## config.mk

```make
export PLATFORM = ihp-sg13g2
export DESIGN_NAME = mult_div_unit
export DESIGN_NICKNAME = d
export VERILOG_FILES = /design/src/rtl/mult_div_unit_pkg.sv /design/src/rtl/mult_div_unit_divider.sv /design/src/rtl/mult_div_unit.sv
export SDC_FILE = /design/constraint.sdc
export NUM_CORES = 2
export LEC_CHECK = 0
export BUFFER_PORTS_ARGS = -buffer_cell sg13g2_buf_2
export CORE_MARGIN = 20
export CORE_UTILIZATION = 45
export DETAILED_ROUTE_END_ITERATION = 8
export PLACE_DENSITY = 0.66
export SYNTH_ARGS = -nofsm -noshare
export SYNTH_HDL_FRONTEND = slang
export SYNTH_SLANG_ARGS = --single-unit
```

## constraint.sdc

```tcl
create_clock -name clk -period 13.45 [get_ports clk]
set_clock_uncertainty 0.05 [all_clocks]
set_input_delay 2.69 -clock clk [delete_from_list [all_inputs] [get_ports clk]]
set_output_delay 2.69 -clock clk [all_outputs]
set_load 0.005 [all_outputs]
```

## src/rtl/mult_div_unit_pkg.sv

```systemverilog
// Shared types for the multiply/divide unit: FSM states, decoded op kinds and cycle counts.
package mult_div_unit_pkg;

    typedef enum logic [1:0] {
        MduIdle,
        MduMul,
        MduDiv,
        MduDfix
    } mdu_state_e;

    typedef enum logic [2:0] {
        OpNone,
        OpMult,
        OpMultu,
        OpDiv,
        OpDivu,
        OpMthi,
        OpMtlo
    } mdu_op_e;

    // 32 iteration cycles plus one sign-fix/writeback cycle
    localparam int unsigned MduDivCycles = 33;

    function automatic mdu_op_e decode_op(input logic mult, input logic multu, input logic div,
                                          input logic divu, input logic mthi, input logic mtlo);
        if (mult)  return OpMult;
        if (multu) return OpMultu;
        if (div)   return OpDiv;
        if (divu)  return OpDivu;
        if (mthi)  return OpMthi;
        if (mtlo)  return OpMtlo;
        return OpNone;
    endfunction

endpackage

```

## src/rtl/mult_div_unit_divider.sv

```systemverilog
// Restoring divider core on unsigned 32-bit magnitudes; one quotient bit per cycle after start.
module mdu_divider (
    input  logic        clk,
    input  logic        rst_n,
    input  logic        start,
    input  logic [31:0] a,
    input  logic [31:0] b,
    output logic [31:0] quotient,
    output logic [31:0] remainder,
    output logic        valid
);

    logic [31:0] rem_q, quo_q, dvs_q;
    logic [5:0]  cnt_q;
    logic [32:0] shifted;
    logic        fits;

    // Partial remainder shifted left with the next dividend bit from the quotient register
    assign shifted = {rem_q, quo_q[31]};
    assign fits    = shifted >= {1'b0, dvs_q};

    always_ff @(posedge clk or negedge rst_n) begin
        if (!rst_n) begin
            rem_q <= '0;
            quo_q <= '0;
            dvs_q <= '0;
            cnt_q <= '0;
        end else if (start) begin
            rem_q <= '0;
            quo_q <= a;
            dvs_q <= b;
            cnt_q <= 6'd32;
        end else if (cnt_q != '0) begin
            rem_q <= fits ? 32'(shifted - {1'b0, dvs_q}) : shifted[31:0];
            quo_q <= {quo_q[30:0], fits};
            cnt_q <= cnt_q - 6'd1;
        end
    end

    assign quotient  = quo_q;
    assign remainder = rem_q;
    assign valid     = (cnt_q == '0);

endmodule

```

## src/rtl/mult_div_unit.sv

```systemverilog
// EX-stage multiply/divide unit owning HI/LO; multi-cycle, one op in flight, cancellable.
module mult_div_unit
    import mult_div_unit_pkg::*;
#(
    parameter int unsigned MULT_CYCLES = 5,
    parameter int unsigned CNT_W       = 6
) (
    input  logic        clk,
    input  logic        rst_n,
    input  logic        en,
    input  logic        mult,
    input  logic        multu,
    input  logic        div,
    input  logic        divu,
    input  logic        mthi,
    input  logic        mtlo,
    input  logic [31:0] op_a,
    input  logic [31:0] op_b,
    input  logic        cancel,
    output logic        busy,
    output logic        done,
    output logic [31:0] hi,
    output logic [31:0] lo
);

    mdu_state_e       state_q, state_d;
    mdu_op_e          op;
    logic [CNT_W-1:0] cnt_q, cnt_d;
    logic             busy_q, busy_d, done_q, done_d;
    logic [31:0]      hi_q, hi_d, lo_q, lo_d;
    logic [63:0]      prod_q, product, ext_a, ext_b;
    logic [31:0]      a_q, mag_a, mag_b, div_quo, div_rem, res_quo, res_rem;
    logic             quo_neg_q, rem_neg_q, div_zero_q;
    logic             accept_mul, accept_div, mul_signed, div_signed, div_valid;

    // cancel suppresses acceptance even of a same-cycle strobe
    assign op         = (en && !cancel) ? decode_op(mult, multu, div, divu, mthi, mtlo) : OpNone;
    assign accept_mul = (state_q == MduIdle) && (op == OpMult || op == OpMultu);
    assign accept_div = (state_q == MduIdle) && (op == OpDiv || op == OpDivu);
    assign mul_signed = (op == OpMult);
    assign div_signed = (op == OpDiv);

    assign ext_a   = {{32{mul_signed & op_a[31]}}, op_a};
    assign ext_b   = {{32{mul_signed & op_b[31]}}, op_b};
    assign product = ext_a * ext_b;
    assign mag_a   = (div_signed && op_a[31]) ? -op_a : op_a;
    assign mag_b   = (div_signed && op_b[31]) ? -op_b : op_b;
    assign res_quo = quo_neg_q ? -div_quo : div_quo;
    assign res_rem = rem_neg_q ? -div_rem : div_rem;

    mdu_divider u_divider (
        .clk       (clk),
        .rst_n     (rst_n),
        .start     (accept_div),
        .a         (mag_a),
        .b         (mag_b),
        .quotient  (div_quo),
        .remainder (div_rem),
        .valid     (div_valid)
    );

    always_ff @(posedge clk or negedge rst_n) begin
        if (!rst_n) begin
            state_q <= MduIdle;
        end else begin
            state_q <= state_d;
        end
    end

    always_comb begin
        state_d = state_q;
        unique case (state_q)
            MduIdle: begin
                if (accept_mul)      state_d = MduMul;
                else if (accept_div) state_d = MduDiv;
            end
            MduMul:  if (cancel || cnt_q == '0) state_d = MduIdle;
            MduDiv: begin
                if (cancel)                    state_d = MduIdle;
                else if (cnt_q == CNT_W'(1))   state_d = MduDfix;
            end
            MduDfix: if (cancel || div_valid) state_d = MduIdle;
            default: state_d = MduIdle;
        endcase
    end

    // cnt holds remaining busy cycles minus one
    always_comb begin
        cnt_d  = cnt_q;
        hi_d   = hi_q;
        lo_d   = lo_q;
        done_d = 1'b0;
        busy_d = (state_d != MduIdle);
        if (state_q == MduIdle) begin
            if (accept_mul) cnt_d = CNT_W'(MULT_CYCLES - 1);
            if (accept_div) cnt_d = CNT_W'(MduDivCycles - 1);
            if (op == OpMthi) hi_d = op_a;
            if (op == OpMtlo) lo_d = op_a;
        end else if (cancel) begin
            cnt_d = '0;
        end else begin
            if (cnt_q != '0) cnt_d = cnt_q - CNT_W'(1);
            if (state_q == MduMul && cnt_q == '0) begin
                {hi_d, lo_d} = prod_q;
                done_d       = 1'b1;
            end
            if (state_q == MduDfix && div_valid) begin
                hi_d   = div_zero_q ? a_q : res_rem;
                lo_d   = div_zero_q ? 32'hFFFF_FFFF : res_quo;
                done_d = 1'b1;
            end
        end
    end

    always_ff @(posedge clk or negedge rst_n) begin
        if (!rst_n) begin
            cnt_q      <= '0;
            busy_q     <= 1'b0;
            done_q     <= 1'b0;
            hi_q       <= '0;
            lo_q       <= '0;
            prod_q     <= '0;
            a_q        <= '0;
            quo_neg_q  <= 1'b0;
            rem_neg_q  <= 1'b0;
            div_zero_q <= 1'b0;
        end else begin
            cnt_q  <= cnt_d;
            busy_q <= busy_d;
            done_q <= done_d;
            hi_q   <= hi_d;
            lo_q   <= lo_d;
            if (accept_mul) prod_q <= product;
            if (accept_div) begin
                a_q        <= op_a;
                quo_neg_q  <= div_signed & (op_a[31] ^ op_b[31]);
                rem_neg_q  <= div_signed & op_a[31];
                div_zero_q <= (op_b == '0);
            end
        end
    end

    assign busy = busy_q;
    assign done = done_q;
    assign hi   = hi_q;
    assign lo   = lo_q;

endmodule

```

## Word-level counts from Yosys, hierarchy flattened

Index checks and enable logic that the tools add are counted.

| cells by class | value |
|---|---|
| equality and inequality tests | 14 |
| $mul | 1 |
| $lt $le $gt $ge | 1 |
| muxes and demuxes | 74 |
| add/sub/neg operators | 7 |
| reduce and logical (&&, ||, !) cells | 25 |
| bitwise gates (word level) | 5 |

Operators with widths:

| kind | number |
|---|---|
| two-way mux 32 bit | 21 |
| negation 32 bit | 4 |
| multiplier 33 x 33 -> 64 bit | 1 |
| two-way mux 3 bit | 14 |
| two-way mux 6 bit | 7 |
| greater-or-equal comparator 33 x 32 -> 1 bit | 1 |
| logical NOT 32 bit | 1 |
| subtractor 32 bit | 1 |
| two-way mux 1 bit | 25 |
| logical NOT 6 bit | 2 |
| two-way mux 2 bit | 6 |
| nonzero test 6 bit | 2 |
| subtractor 6 x 1 -> 6 bit, second input constant | 2 |
| equality test 3 bit, second input constant | 3 |
| case mux 2 bit (4 select lines) | 1 |
| logical AND 1 bit | 7 |
| equality test 3 x 2 -> 1 bit, second input constant | 2 |
| equality test 6 x 1 -> 1 bit, second input constant | 1 |
| inequality test 2 x 1 -> 1 bit, second input constant | 3 |
| AND reduction 3 bit | 2 |
| nonzero test 3 bit | 2 |
| bitwise AND 1 bit | 4 |
| equality test 2 bit, second input constant | 2 |
| logical OR 1 bit | 4 |
| other kinds (8) | 9 |

| storage, ports and cells | value |
|---|---|
| input bits | 74 |
| register bits | 275 |
| output and inout bits | 66 |

## Logic depth before layout (Yosys ltp)

| depth | value |
|---|---|
| word-level depth | 30 |
| depth in mapped cells | 50 |

## Hierarchy

A second synthesis with hierarchy kept.

| second synthesis, totals | value |
|---|---|
| cells, all modules | 11512 |
| area, all modules | 129384.6 um2 |

Modules (own cells, without submodules):

| module | sequential area each (um2) | times used | area an instance (um2) | cells each |
|---|---|---|---|---|
| mult_div_unit | 8475.1 | 1 | 116832.6 | 10670 |
| mdu_divider | 4996.9 | 1 | 12552.0 | 842 |

## Least setup slack after synthesis

Ideal clock, no wire load.

| timing path | value |
|---|---|
| kind | input-to-reg |
| start point | in cancel |
| end point | reg prod_q[62] |
| stages on the path | 47 |
| arrival time | 7398 ps |
| library setup time | 119 ps |
| setup slack | 5884 ps |
| cells stage by stage | buf_4 -> nand3b_1 -> buf_4 -> buf_16 -> buf_8 -> buf_8 -> or2_1 -> buf_1 -> buf_2 -> a21o_1 -> buf_1 -> buf_2 -> o21ai_1 -> o21ai_1 -> a21oi_1 -> xnor2_1 -> xnor2_1 -> xor2_1 -> [11 not listed] -> nor2b_1 -> o21ai_1 -> a221oi_1 -> or4_1 -> buf_8 -> a21oi_2 -> o21ai_1 -> a21oi_2 -> o21ai_1 -> a21oi_2 -> o21ai_1 -> a21oi_1 -> o21ai_1 -> buf_4 -> nand3b_1 -> nand4_1 -> a21o_1 -> nand3_1 |

| on the way | value |
|---|---|
| longest elaborated chain between the ends | 6 |
| elaborated cells between the ends (all ways) | 10 |
| classes of those cells | 1 x mul; 2 x eq/ne; 1 x mux; 2 x bitwise; 4 x reduce/logical |

Ends and longest elaborated chain:

| what | RTL line | RTL |
|---|---|---|
| from (decl) | mult_div_unit.sv:19 | `input logic cancel,` |
| logical NOT 1 bit (*) | mult_div_unit.sv:37 | `assign op = (en && !cancel) ? decode_op(mult, multu, div, divu, mthi, mtlo) : OpNone;` |
| logical AND 1 bit (*) | mult_div_unit.sv:37 |  |
| two-way mux 3 bit (*) | mult_div_unit.sv:37 |  |
| equality test 3 x 1 -> 1 bit or equality test 3 x 2 -> 1 bit (tied branches) | mult_div_unit.sv:38, mult_div_unit.sv:40 |  |
| bitwise AND 1 bit (tied with other cells) | mult_div_unit.sv:43 | `assign ext_a = {{32{mul_signed & op_a[31]}}, op_a};` |
| multiplier 33 x 33 -> 64 bit or logical AND 1 bit (tied branches) | mult_div_unit.sv:45, mult_div_unit.sv:38 |  |
| to (signal assigned) | mult_div_unit.sv:133 | `if (accept_mul) prod_q <= product;` |
| to (decl) | mult_div_unit.sv:31 | `logic [63:0] prod_q, product, ext_a, ext_b;` |

Mark *: on every way between the ends. The rest lies on a longest branch, timed or not.
A chain may end at the register's enable or synchronous reset.

## Worst setup path in the final report

| timing path | value |
|---|---|
| start point | in op_b[1] |
| end point | reg prod_q[62] |

| on the way | value |
|---|---|
| longest elaborated chain between the ends | 1 |

Ends and longest elaborated chain:

| what | RTL line | RTL |
|---|---|---|
| from (decl) | mult_div_unit.sv:18 | `input logic [31:0] op_b,` |
| multiplier 33 x 33 -> 64 bit | mult_div_unit.sv:45 | `assign product = ext_a * ext_b;` |

No other way between the ends.

==> flow_summary.yaml <==
synth:
  synth_cells: 11810
  synth.distinct_cells: 37
  ys.flop_type: "dfrbpq_1"
  avgSynthCellArea_um2: 11.31
  synth_top_area_cell: "xnor2_1"
  syn-cell-area_um2: 133600
  synth.most_common_cell: "nand2_1"
  ys_ff_latch: 275
  netlist_top_cells_area: "xnor2_1, nand2_1, dfrbpq_1, o21ai_1, xor2_1"
  ys_seq_area_frac: 0.1009
  synth_top_area_frac: 0.1953
  yosysWarnings: 1
  syn_nets: 11880
  synth_common_cells: "nand2_1, xnor2_1, o21ai_1"
run_status:
  status: "completed"
drt:
  wl_metal4_um: 19940
  wl_metal2_um: 152100
  dr.pass1.iters: 5
  vias: 75000
  totalWireLength_um: 310600
  via_per_inst: 6.616
  ant_nets: 0
  wire_per_inst_um: 27.40
  wl_metal3_um: 138200
  drtIter0Drc: 4759
  drc: 0
worst_setup_path:
  worst-r2r-cell-count: 39
  cpMostUsedCell: "o21ai_1"
  critical_path.max_stage_delay_ns: 0.33
  crit_path_end_kind: "register"
  cp_slowest_cell: "a221oi_1"
  r2r-start: "u_divider.remainder[0]"
  cp.arrival_ns: 9.60
  r2r_end: "u_divider.remainder[25]"
  r2r_slack_ns: 7.07
  criticalPathCategory: "in -> reg"
  cp_max_fo: 8
  crit_required_ns: 13.55
  startpoint_type: "primary input"
cells_and_area:
  nets: 11410
  area_delta_synth_final_pct: -5.758
  diodes: 0
  layout-drive-gt1-share: 0.02161
  instances_no_fill: 11340
placed_design:
  dpl_worst_slack_ns: 3.793
  port_buffers: 139
  dp_hpwl_um: 266900
  place_inst: 11290
  place_congestion: 0.5170
cts:
  h-tree-depth: 3
  cts_root_buf: "buf_16"
  cts_hold_buf: 0
  insertion_delay_ns: 0.27
  cts_tree: "built"
  cts_sinks: 275
  cts_buffers: 44
  clk_pin_slew_worst_paths_ns: 0.02
  cts_setup_buffers: 0
  cts_buffer_depth: 3
  cts-resized-gates: 0
die:
  die_x_um: 584.8
  die_area_um2: 342000
  start_util: 0.4540
  fp.dieH_um: 584.8
  nWellTaps: 0
  core_um2: 294200
  rows: 143
  ios: 140
min_path:
  holdPathEnd: "prod_q[58]"
  hp-start: "prod_q[58]"
  min_path_cells: 2
  min_path_type: "reg -> reg"
grt:
  gr-usage-metal2: 0.2650
  grt_pass1_vias: 69470
  grtUsagemetal3: 0.1810
  grt-busiest-layer: "Metal2"
  grt_max_degree: 9
  grt_util_metal4: 0.005752
  grt_antenna_before_repair: 2
  gr-usage-all-layers: 0.1110
  gr-total-overflow: 0
  grt_first_pass_wirelength_um: 467900
run:
  cap_violations: 0
sta:
  finalMaxSlewViolations: 0
  setup_tns_ns: 0
  fmax_mhz: 105.3
  fin_crit_ns: 9.496
  period_share: 0.7060
  rsz0062_at_grt: "false"
  setup_slack_ns: 3.954
  drv_fanout: 0
  tightestPinTransition_ns: 0.8857
  relSlewSlack: 0.6468
  finalHoldViolCount: 0
  setup_viol: 0
state kept, by name, summed over array words and instances (netlist names):
signal / cells
u_divider.remainder: 32
hi: 32
cnt_q: 6
a_q: 32
u_divider.quotient: 32
state_q: 2
u_divider.cnt_q: 6
quo_neg_q: 1
prod_q: 64
done: 1
rem_neg_q: 1
lo: 32
busy: 1
div_zero_q: 1
u_divider.dvs_q: 32
how the worst max path moves through the flow:
stage / slack, ns / cells past startpoint / endpoint / startpoint
finish: 3.95 / 43 / prod_q[62] / op_b[1]
global route: 3.40 / 43 / prod_q[62] / op_b[1]
CTS: 4.08 / 43 / prod_q[62] / op_b[1]
detailed placement: 3.79 / 43 / prod_q[62] / op_b[1]
global placement: 3.75 / 43 / prod_q[62] / op_b[1]
floorplan: 5.88 / 47 / prod_q[62] / cancel
stage by stage:
stage	hold slack [ns]	util	cell area (µm²)
after floorplan	0.2124	-	133600
after global placement	0.2237	0.4201	123600
after detailed placement	0.2267	0.4201	123600
after CTS	0.2336	0.4278	125900
after global routing	0.2464	0.4278	125900
final	0.2345	0.4278	125900
logic make-up after synthesis:
group                  after synthesis  share of synthesized area
AO/OA/AOI/OAI                     2750                     0.2020
XOR/XNOR                          2393                     0.2601
buffers and inverters             1799                     0.1419
flip-flops                         275                     0.1009
multiplexers                       101                    0.01372
AND/OR/NAND/NOR                   4492                     0.2815
routing by layer:
metal	share of wire	up-vias
Metal1	-	37730
Metal2	0.49	34390
Metal3	0.44	2842
Metal4	0.064	39
Metal5	0.0011	-
final cells by class:
class | instances | area, µm²
clock buffer | 50 | 2268
fill | 19040 | 168300
inverter | 287 | 1568
multi-input combinational | 9736 | 101200
sequential | 275 | 13470
timing repair buffer | 988 | 7423
worst max-delay path, delay by kind of cell:
family	cells	cell delay, ns
XOR/XNOR	5	0.94
buffers and inverters	8	1.36
AO/OA/AOI/OAI	21	3.15
AND/OR/NAND/NOR	9	1.44
cell usage in the layout, fill, tap and decap left out, types with 230 or more instances in the layout:
cell	n
or2_1	242
a22oi_1	300
inv_1	284
nand2_1	1913
dfrbpq_1	275
a21oi_1	726
o21ai_1	1365
a21o_1	253
buf_1	849
and2_1	294
nand4_1	230
xnor2_1	1797
xor2_1	596
nor2_1	761
Power is not shown: default switching activity piles up to over one toggle a cycle in this logic, so the estimate is an artifact.
